### src/rtl/pipe_pkg.sv
// Shared definitions for the pipeline register family: control bit indices and EX/MEM payload layout.
// Latency: n/a (package only).
// Backpressure: n/a (package only).
package pipe_pkg;

    // Control vector as used by the EX/MEM stage.
    localparam int CTRL_W_EXMEM  = 6;
    localparam int CTRL_BRANCH   = 0;
    localparam int CTRL_MEMREAD  = 1;
    localparam int CTRL_MEMTOREG = 2;
    localparam int CTRL_MEMWRITE = 3;
    localparam int CTRL_REGWRITE = 4;
    localparam int CTRL_ADDERSEL = 5;

    typedef logic [CTRL_W_EXMEM-1:0] pipe_ctrl_t;

    // EX/MEM payload packing: adder | alu | writedata | zero.
    localparam int ADDER_LSB = 0;
    localparam int ALU_LSB   = 64;
    localparam int WDATA_LSB = 128;
    localparam int ZERO_BIT  = 192;

    // Population count of up to four slot valid bits.
    function automatic logic [2:0] occ_count(input logic [3:0] vld);
        logic [2:0] sum;
        sum = 3'd0;
        for (int i = 0; i < 4; i++) begin
            sum = sum + {2'b00, vld[i]};
        end
        return sum;
    endfunction

endpackage

### src/rtl/pipe_slot.sv
// One pipeline slot holding valid, payload, rd and control bits.
// Latency: 1 cycle from load to output.
// Backpressure: hold_i freezes the slot; squash_i clears valid/rd/ctrl but keeps payload.
module pipe_slot #(
    parameter int PAYLOAD_W = 193,
    parameter int RD_W      = 5,
    parameter int CTRL_W    = 6
) (
    input  logic                 clk,
    input  logic                 reset,
    input  logic                 squash_i,
    input  logic                 hold_i,
    input  logic                 valid_i,
    input  logic [PAYLOAD_W-1:0] payload_i,
    input  logic [RD_W-1:0]      rd_i,
    input  logic [CTRL_W-1:0]    ctrl_i,
    output logic                 valid_o,
    output logic [PAYLOAD_W-1:0] payload_o,
    output logic [RD_W-1:0]      rd_o,
    output logic [CTRL_W-1:0]    ctrl_o
);

    logic                 valid_q,   valid_d;
    logic [PAYLOAD_W-1:0] payload_q, payload_d;
    logic [RD_W-1:0]      rd_q,      rd_d;
    logic [CTRL_W-1:0]    ctrl_q,    ctrl_d;

    // Next-state selection: squash beats hold beats load; a non-valid load becomes a canonical bubble.
    always_comb begin
        valid_d   = valid_q;
        payload_d = payload_q;
        rd_d      = rd_q;
        ctrl_d    = ctrl_q;
        if (squash_i) begin
            valid_d = 1'b0;
            rd_d    = '0;
            ctrl_d  = '0;
        end else if (!hold_i) begin
            valid_d   = valid_i;
            payload_d = payload_i;
            rd_d      = valid_i ? rd_i   : '0;
            ctrl_d    = valid_i ? ctrl_i : '0;
        end
    end

    // Slot register with synchronous reset clearing every field.
    always_ff @(posedge clk) begin
        if (reset) begin
            valid_q   <= 1'b0;
            payload_q <= '0;
            rd_q      <= '0;
            ctrl_q    <= '0;
        end else begin
            valid_q   <= valid_d;
            payload_q <= payload_d;
            rd_q      <= rd_d;
            ctrl_q    <= ctrl_d;
        end
    end

    assign valid_o   = valid_q;
    assign payload_o = payload_q;
    assign rd_o      = rd_q;
    assign ctrl_o    = ctrl_q;

endmodule

### src/rtl/pipe_stage_reg.sv
// Parametrised pipeline register: DEPTH chained slots with stall, flush, occupancy and perf counters.
// Latency: DEPTH cycles capture-to-output, plus one per stalled cycle.
// Backpressure: stall holds every slot and drops the input; flush squashes every slot and wins over stall.
module pipe_stage_reg
    import pipe_pkg::*;
#(
    parameter int PAYLOAD_W = 193,
    parameter int RD_W      = 5,
    parameter int CTRL_W    = 6,
    parameter int DEPTH     = 1,
    parameter int CNT_W     = 32
) (
    input  logic                 clk,
    input  logic                 reset,
    input  logic                 in_valid,
    input  logic [PAYLOAD_W-1:0] in_payload,
    input  logic [RD_W-1:0]      in_rd,
    input  logic [CTRL_W-1:0]    in_ctrl,
    input  logic                 stall,
    input  logic                 flush,
    output logic                 out_valid,
    output logic [PAYLOAD_W-1:0] out_payload,
    output logic [RD_W-1:0]      out_rd,
    output logic [CTRL_W-1:0]    out_ctrl,
    output logic [2:0]           occupancy,
    output logic [CNT_W-1:0]     stall_cnt,
    output logic [CNT_W-1:0]     bubble_cnt
);

    if (DEPTH < 1 || DEPTH > 4) begin : g_bad_depth
        $error("pipe_stage_reg: DEPTH must be in 1..4");
    end

    logic [DEPTH-1:0]     slot_vld;
    logic [DEPTH-1:0]     shift_vld;   // slot valid bits as they would be after an advance
    logic [PAYLOAD_W-1:0] slot_payload [DEPTH];
    logic [RD_W-1:0]      slot_rd      [DEPTH];
    logic [CTRL_W-1:0]    slot_ctrl    [DEPTH];

    for (genvar k = 0; k < DEPTH; k++) begin : g_slot
        logic                 vld_in;
        logic [PAYLOAD_W-1:0] payload_in;
        logic [RD_W-1:0]      rd_in;
        logic [CTRL_W-1:0]    ctrl_in;

        if (k == 0) begin : g_head
            assign vld_in     = in_valid;
            assign payload_in = in_payload;
            assign rd_in      = in_rd;
            assign ctrl_in    = in_ctrl;
        end else begin : g_body
            assign vld_in     = slot_vld[k-1];
            assign payload_in = slot_payload[k-1];
            assign rd_in      = slot_rd[k-1];
            assign ctrl_in    = slot_ctrl[k-1];
        end

        assign shift_vld[k] = vld_in;

        pipe_slot #(
            .PAYLOAD_W (PAYLOAD_W),
            .RD_W      (RD_W),
            .CTRL_W    (CTRL_W)
        ) u_slot (
            .clk       (clk),
            .reset     (reset),
            .squash_i  (flush),
            .hold_i    (stall),
            .valid_i   (vld_in),
            .payload_i (payload_in),
            .rd_i      (rd_in),
            .ctrl_i    (ctrl_in),
            .valid_o   (slot_vld[k]),
            .payload_o (slot_payload[k]),
            .rd_o      (slot_rd[k]),
            .ctrl_o    (slot_ctrl[k])
        );
    end

    logic [DEPTH-1:0] nxt_vld;
    logic [2:0]       occ_q,        occ_d;
    logic [CNT_W-1:0] stall_cnt_q,  stall_cnt_d;
    logic [CNT_W-1:0] bubble_cnt_q, bubble_cnt_d;

    // Predict the slot valid bits after this edge so occupancy lands on the same edge as the slots.
    always_comb begin
        nxt_vld = slot_vld;
        if (flush) begin
            nxt_vld = '0;
        end else if (!stall) begin
            nxt_vld = shift_vld;
        end
        occ_d = occ_count(4'(nxt_vld));
    end

    // Saturating perf counters: stalls ignore flushed cycles, bubbles count any non-stalled empty output.
    always_comb begin
        stall_cnt_d  = stall_cnt_q;
        bubble_cnt_d = bubble_cnt_q;
        if (!flush && stall && (stall_cnt_q != '1)) begin
            stall_cnt_d = stall_cnt_q + CNT_W'(1);
        end
        if (!stall && !slot_vld[DEPTH-1] && (bubble_cnt_q != '1)) begin
            bubble_cnt_d = bubble_cnt_q + CNT_W'(1);
        end
    end

    // Occupancy and counter registers.
    always_ff @(posedge clk) begin
        if (reset) begin
            occ_q        <= 3'd0;
            stall_cnt_q  <= '0;
            bubble_cnt_q <= '0;
        end else begin
            occ_q        <= occ_d;
            stall_cnt_q  <= stall_cnt_d;
            bubble_cnt_q <= bubble_cnt_d;
        end
    end

    assign out_valid   = slot_vld[DEPTH-1];
    assign out_payload = slot_payload[DEPTH-1];
    assign out_rd      = slot_rd[DEPTH-1];
    assign out_ctrl    = slot_ctrl[DEPTH-1];
    assign occupancy   = occ_q;
    assign stall_cnt   = stall_cnt_q;
    assign bubble_cnt  = bubble_cnt_q;

endmodule
### config.mk
export PLATFORM = ihp-sg13g2
export DESIGN_NAME = pipe_stage_reg
export DESIGN_NICKNAME = d
export VERILOG_FILES = /design/src/rtl/pipe_pkg.sv /design/src/rtl/pipe_slot.sv /design/src/rtl/pipe_stage_reg.sv
export SDC_FILE = /design/constraint.sdc
export NUM_CORES = 1
export LEC_CHECK = 0
export ABC_AREA = 1
export BUFFER_PORTS_ARGS = -buffer_cell sg13g2_buf_2
export CAP_MARGIN = 40
export CORE_MARGIN = 25
export CORE_UTILIZATION = 55
export DETAILED_ROUTE_END_ITERATION = 10
export HOLD_SLACK_MARGIN = 0.1
export PLACE_DENSITY_LB_ADDON = 0.2
export SYNTH_ARGS = -nofsm -noshare
export SYNTH_HDL_FRONTEND = slang
export SYNTH_SLANG_ARGS = --single-unit
### constraint.sdc
create_clock -name clk -period 4.3 [get_ports clk]
set_input_delay 1.075 -clock clk [delete_from_list [all_inputs] [get_ports clk]]
set_output_delay 1.075 -clock clk [all_outputs]
set_load 0.02 [all_outputs]
==> impl_metrics.py, run 1 <==
metrics = {
    "timing": {
        "fin_hold_ws_ps": 310.3,
        "fin_setup_tns_ps": 0,
        "slew_violations": 0,
        "finalCritPeriodShare": 0.7419,
        "finalClockSkew_ps": 7.190,
        "setup_viol": 0,
        "period_needed_ps": 3190,
        "final_hold_viol_count": 0,
        "relSlewSlack": 0.8292,
        "rsz0062_at_grt": "false",
        "max_freq_mhz": 313.4,
        "drv_fanout": 0,
        "worst_pin_slew_ps": 428.4,
    },
    "critical_path": {
        "crit_family": "simple AND/OR/NAND/NOR gates",
        "regToRegStartpoint": "bubble_cnt[0]",
        "worst_path_most_repeated_cell": "nor3_2",
        "cp.required_ps": 4470,
        "ff2ff_setup_slack_ps": 1110,
        "path_max_fanout": 8,
        "start_kind": "flop",
        "crit_chain": "nand2_2 -> nor3_2 -> nand4_1 -> nor3_2 -> nand4_1 -> nor3_2 -> nand4_1 -> nor3_2 -> nand3_1 -> nor3_2 -> nand3_1 -> nor3_2 -> nand3_1 -> buf_1 -> buf_1 -> buf_1 -> nand3_1 -> nand2_1 -> nor2_1",
        "reg2regPathDepth": 19,
        "worst_setup_path_end_kind": "flop",
        "max_stage_delay_ps": 230,
        "worstPathArrival_ps": 3360,
        "crit_slowest_cell": "dfrbpq_1",
        "crit_buf_inv": 3,
        "crit_type": "reg2reg",
        "r2r-end": "bubble_cnt[1]",
    },
    "synth": {
        "yosysTopAreaCell": "dfrbpq_1",
        "synth_seq_area_share": 0.5952,
        "synth_cell_type_count": 28,
        "syn-cell-area_um2": 22140,
        "yosys_warnings": 1,
        "ys_top_cells_by_area": "dfrbpq_1, a21oi_1, o21ai_1",
        "yosys.area.top_type_share": 0.5952,
        "synth_seq_cells": 269,
        "syn_avg_cell_area_um2": 16.13,
        "syn_inst": 1373,
    },
    "global_routing": {
        "grt_pass1_vias": 11680,
        "grt_pass1_wl_um": 86300,
        "grt_max_degree": 9,
        "antenna_found_initial": 0,
        "grt_overflow_total": 0,
        "grtUsageTotal": 0.1219,
    },
    "hold_path": {
        "worstHoldStart": "bubble_cnt[30]",
        "holdPathEnd": "bubble_cnt[30]",
        "min_path_type": "reg2reg",
        "hold_path_depth": 2,
    },
    "finish": {
        "layout-drive-gt1-share": 0.2508,
        "diodes": 0,
        "final_nets": 2409,
        "syn2layout_area_growth_pct": 38.45,
    },
    "route": {
        "ant_nets": 0,
        "drc": 0,
        "wl_per_cell_um": 27.13,
        "initialDrtViolationCount": 720,
        "routed_wl_um": 59820,
        "vias": 11700,
        "wl_metal4_um": 3159,
        "metal2_length_um": 30860,
        "dr.pass1.iters": 5,
        "routed_via_density": 5.307,
        "routed-wl-metal3_um": 25760,
    },
    "clocking": {
        "root_buffer": "buf_8",
        "cts_buffers": 43,
        "clk_latency_ps": 300,
        "htree_levels": 3,
        "clock_sinks": 269,
        "post-cts-setup-buffers": 0,
        "clkTransAtPathRegs_ps": 20,
        "cts_tree": "built",
        "clk_path_buf_depth": 3,
        "postCtsHoldBufs": 0,
        "cts_resized": 0,
    },
    "placed_design": {
        "routabilityCongestion": 0.6437,
        "port_buffers": 478,
        "dpl.hpwl_um": 49430,
    },
    "job": {
        "drv_cap": 0,
    },
    "floorplan": {
        "dieArea_um2": 62820,
        "tap_cells": 0,
        "boundaryPins": 481,
        "die_h_um": 250.6,
        "core-area_um2": 39340,
        "start_util": 0.5628,
        "rows": 52,
        "die_w_um": 250.6,
    },
    "pwr": {
        "p_leak_nw": 755.1,
        "ir_drop_mv": 5.064,
        "power_density_nw_per_um2": 206.5,
    },
    "status": {
        "status": "completed",
    },
}
## sequential cells by signal, indices dropped and copies added, names as in the netlist
name                     flops
g_slot.u_slot.payload_o    193
bubble_cnt                  32
stall_cnt                   32
g_slot.u_slot.ctrl_o         6
g_slot.u_slot.rd_o           5
occupancy                    1
## stage by stage
stage / utilization / instances / total power (W) / setup WS [ps] / instance area (µm²)
6_report: 0.7791 / 2205 / 0.006331 / 1110 / 30650
2_1_floorplan: - / 1642 / 0.003853 / 1863 / 24090
5_1_grt: 0.7791 / 2205 / 0.006490 / 808.9 / 30650
3_3_place_gp: 0.7270 / 2155 / 0.004077 / 1380 / 28600
4_1_cts: 0.7791 / 2205 / 0.006342 / 1153 / 30650
3_5_place_dp: 0.7270 / 2155 / 0.004093 / 1195 / 28600
## cell families after synthesis
logic type,Yosys count,share of synthesized area
AO/OA/AOI/OAI,443,0.1824
XOR/XNOR,20,0.01311
buffers and inverters,343,0.09596
flip-flops,269,0.5952
other,2,0.0006556
AND/OR/NAND/NOR,296,0.1127
## area by class of cell
class	count	area (µm²)
flip-flops and latches	269	13180
fillers	1660	8689
multi-input cells	759	6824
repair buffers	608	5280
clock buffers	50	2050
tie cells	271	1967
inverters	248	1355
## cells in the mapped netlist (all sizes together)
cell,instances
a21oi,234
a22oi,11
and2,3
buf,95
dfrbpq,269
inv,248
nand2,103
nand2b,6
nand3,46
nand3b,4
nand4,12
nor2,87
nor2b,13
nor3,21
nor4,1
o21ai,198
tiehi,1
tielo,1
xnor2,13
xor2,7
## how the worst max path moves through the flow
stage / from / end / cells past startpoint / slack (ps)
after floorplan: bubble_cnt[0] / bubble_cnt[10] / 19 / 1860
after global placement: bubble_cnt[0] / bubble_cnt[5] / 19 / 1380
after detailed placement: bubble_cnt[0] / bubble_cnt[6] / 19 / 1190
after global routing: bubble_cnt[0] / bubble_cnt[0] / 19 / 810
final: bubble_cnt[0] / bubble_cnt[1] / 19 / 1110
after CTS: bubble_cnt[0] / bubble_cnt[0] / 19 / 1150
## power by group
group / switching (W) / internal (W)
registers: 0.0000538 / 0.00354
logic: 0.000305 / 0.000180
clock network: 0.000735 / 0.00152
## routing by layer
metal | up-vias | share of wire | track usage
Metal1 | 6031 | - | -
Metal2 | 5306 | 0.52 | 0.3054
Metal3 | 362 | 0.43 | 0.1865
Metal4 | 2 | 0.053 | 0.008824
Metal5 | - | 0.00064 | 0
## worst reg2reg max path: stages, from the launching register on
cell and delay [ps]:
dfrbpq_1 230, nand2_2 100, nor3_2 150, nand4_1 200, nor3_2 120, nand4_1 200
nor3_2 140, nand4_1 210, nor3_2 210, nand3_1 160, nor3_2 150, nand3_1 180
nor3_2 100, nand3_1 170, buf_1 180, buf_1 170, buf_1 180, nand3_1 80
nand2_1 70, nor2_1 60
## cell usage in the layout (no fill, tap or decap)
master | synthesis | final
tiehi | 1 | 269
buf_1 | 85 | 130
nor2_1 | 76 | 76
o21ai_1 | 198 | 198
xnor2_1 | 13 | 13
a21oi_1 | 234 | 234
a22oi_1 | 11 | 11
inv_4 | 1 | 1
nor4_1 | 1 | 1
buf_2 | 2 | 478
nor2_2 | 11 | 11
nor3_1 | 13 | 13
nand3_1 | 46 | 46
nor2b_1 | 12 | 12
nand3b_1 | 4 | 4
buf_16 | 0 | 40
nor3_2 | 8 | 8
dfrbpq_1 | 269 | 269
nand2b_1 | 6 | 6
inv_1 | 247 | 247
nand4_1 | 12 | 12
nand2_1 | 99 | 99
tielo | 1 | 2
buf_8 | 2 | 10
and2_1 | 3 | 3
xor2_1 | 7 | 7
nor2b_2 | 1 | 1
nand2_2 | 4 | 4
Note: power is estimated with default switching activity, not from simulation.
==> inputs of run 2 (changes only) <==
ABC_AREA = 0   (was 1)
CORE_UTILIZATION = 46   (was 55)
clock period = 2.9 ns   (was 4.3 ns; I/O delays follow)
==> impl_metrics.py, run 2 <==
metrics = {
    "route": {
        "initialDrtViolationCount": 610,
        "wl_per_cell_um": 28.34,
        "dr.pass1.iters": 6,
        "routed_via_density": 5.313,
        "routed_wl_um": 59920,
        "vias": 11230,
        "ant_nets": 0,
        "drc": 0,
    },
    "pwr": {
        "ir_drop_mv": 6.853,
        "pwr-share-comb": 0.060,
        "sw_frac_of_total": 0.1655,
        "clkPwrFrac": 0.370,
        "p_int_w": 0.007628,
        "seq_power_share": 0.571,
        "power_density_nw_per_um2": 300.5,
        "switching_power_w": 0.001513,
        "p_leak_nw": 1211,
    },
    "critical_path": {
        "worst_setup_path_end_kind": "flop",
        "r2r-end": "bubble_cnt[5]",
        "crit_type": "in2reg",
        "worstPathArrival_ps": 2080,
        "max_stage_delay_ps": 320,
        "path_max_fanout": 7,
        "crit_chain": "buf_2 -> buf_1 -> nand3b_1 -> nor3_2 -> nand4_1 -> buf_1 -> or3_1 -> a21oi_1",
        "regToRegStartpoint": "bubble_cnt[1]",
        "crit_slowest_cell": "nand4_1",
        "cp-startpoint": "stall",
        "worst_path_most_repeated_cell": "buf_1",
        "ff2ff_setup_slack_ps": 1010,
        "start_kind": "input pin",
        "reg2regPathDepth": 6,
        "cp.required_ps": 3070,
        "worstSetupEndpoint": "stall_cnt[24]",
    },
    "synth": {
        "synth_seq_area_share": 0.6002,
        "syn-cell-area_um2": 21960,
        "yosys.area.top_type_share": 0.6002,
        "synth.most_common_cell": "nand2_1",
        "syn_inst": 1297,
        "syn_avg_cell_area_um2": 16.93,
        "synth_seq_cells": 269,
        "ys_top_cells_by_area": "dfrbpq_1, nand2_1, a21oi_1",
        "ys.flop_type": "dfrbpq_1",
        "yosys_warnings": 1,
        "synth_cell_type_count": 31,
        "synthTopCellsByCount": "nand2_1, dfrbpq_1, a21oi_1, buf_1, nor2_1",
        "yosysTopAreaCell": "dfrbpq_1",
    },
    "global_routing": {
        "grt_pass1_vias": 11350,
        "grtUsageTotal": 0.1051,
        "grt_pass1_wl_um": 86240,
        "grt_max_degree": 9,
        "antenna_found_initial": 0,
        "grt_overflow_total": 0,
    },
    "timing": {
        "final_hold_viol_count": 0,
        "max_freq_mhz": 523.8,
        "worst_pin_slew_ps": 627.6,
        "period_needed_ps": 1909,
        "slew_violations": 0,
        "finalCritPeriodShare": 0.6583,
        "relSlewSlack": 0.7497,
        "setup_slack_ps": 990.9,
        "finalClockSkew_ps": 6.309,
        "drv_fanout": 0,
        "fin_setup_tns_ps": 0,
        "rsz0062_at_grt": "false",
        "setup_viol": 0,
    },
    "clocking": {
        "cts_buffers": 43,
        "clk_path_buf_depth": 3,
        "htree_levels": 3,
        "postCtsHoldBufs": 0,
        "clock_sinks": 269,
        "cts_tree": "built",
        "cts_resized": 0,
        "clkTransAtPathRegs_ps": 30,
        "post-cts-setup-buffers": 0,
        "root_buffer": "buf_8",
        "clk_latency_ps": 300,
    },
    "finish": {
        "final_util": 0.6480,
        "instances_no_fill": 2114,
        "syn2layout_area_growth_pct": 38.57,
        "largest_reg_flops": 193,
        "final_common_cell": "buf_2",
        "final_cell_mix": "buf_2, nand2_1, dfrbpq_1, tiehi, a21oi_1",
        "diodes": 0,
        "fillers": 2395,
        "final_nets": 2318,
        "layout-drive-gt1-share": 0.2554,
    },
    "placed_design": {
        "dp_slack_ps": 711.4,
        "port_buffers": 478,
        "routabilityCongestion": 0.6396,
        "dpl.hpwl_um": 49790,
        "dpl.cell_count": 2064,
    },
    "floorplan": {
        "die_w_um": 268.5,
        "boundaryPins": 481,
        "tap_cells": 0,
        "dieArea_um2": 72080,
        "die_h_um": 268.5,
        "core-area_um2": 46950,
        "rows": 57,
        "start_util": 0.4676,
    },
    "status": {
        "status": "completed",
    },
    "job": {
        "drv_cap": 0,
    },
    "hold_path": {
        "min_path_type": "reg2reg",
    },
}
-- run 2: cell count changes after synthesis, moves of 11 or more --
cell | before | now
nor3_1 | 13 | 24
nand3_1 | 46 | 25
and2_1 | 3 | 14
nand2_1 | 99 | 406
or3_1 | 0 | 19
inv_1 | 247 | 13
nor2_1 | 76 | 54
o21ai_1 | 198 | 22
buf_1 | 85 | 96
and4_1 | 0 | 13
mux2_1 | 0 | 17
nor2_2 | 11 | 0
-- run 2: cells by family (layout without fill, tap and decap cells) --
kind of cell    Yosys count  count (layout)  share of synthesized area
mux                      17              17                    0.01405
xor+xnor                  7               7                   0.004628
buf+inv                 119             667                    0.04025
simple gates            620             620                     0.2299
other cells               2             271                  0.0006611
flops                   269             269                     0.6002
compound gates          263             263                     0.1103
-- run 2: critical path: cells and delay by family --
| family | cells | cell delay, ps |
|---|---|---|
| AOI/OAI and AO/OA | 1 | 70 |
| buffers and inverters | 3 | 440 |
| and+or+nand+nor | 4 | 840 |
-- run 2: per-layer routing --
layer / track usage / wire [µm]
Metal5: 0 / 4
Metal3: 0.1790 / 28480
Metal2: 0.2441 / 29600
Metal4: 0.003858 / 1828
-- run 2: power by group through the flow --
stage               logic (W)  clock network, W  registers (W)
detailed placement   0.000538                 0        0.00526
CTS                  0.000540           0.00341        0.00522
finish               0.000545           0.00338        0.00522
global route         0.000599           0.00355        0.00522
global placement     0.000530                 0        0.00525
floorplan            0.000193                 0        0.00532
-- run 2: metrics by stage --
stage / total power (W) / hold slack [ps] / instance area [µm²]
2_1_floorplan: 0.005511 / 332.9 / 23910
3_3_place_gp: 0.005783 / 283.4 / 28370
3_5_place_dp: 0.005795 / 288.2 / 28370
4_1_cts: 0.009168 / 295.3 / 30420
5_1_grt: 0.009369 / 309.1 / 30420
6_report: 0.009142 / 292.8 / 30420
-- run 2: worst min path at each step --
stage | startpoint | end | slack, ps | cells after the start
floorplan | bubble_cnt[26] | bubble_cnt[26] | 330 | 2
global placement | g_slot[0].u_slot.payload_o[26] | g_slot[0].u_slot.payload_o[26] | 280 | 2
detailed placement | g_slot[0].u_slot.payload_o[122] | g_slot[0].u_slot.payload_o[122] | 290 | 2
CTS | g_slot[0].u_slot.payload_o[122] | g_slot[0].u_slot.payload_o[122] | 300 | 2
global route | g_slot[0].u_slot.payload_o[82] | g_slot[0].u_slot.payload_o[82] | 310 | 2
finish | g_slot[0].u_slot.payload_o[122] | g_slot[0].u_slot.payload_o[122] | 290 | 2
-- run 2: layout make-up --
class	instances	area, µm²	area share
flip-flops and latches	269	13180	0.4331
multi-input cells	907	7880	0.2590
repair buffers	604	5278	0.1735
clock buffers	50	2050	0.06739
tie cells	271	1967	0.06465
inverters	13	70.76	0.002326
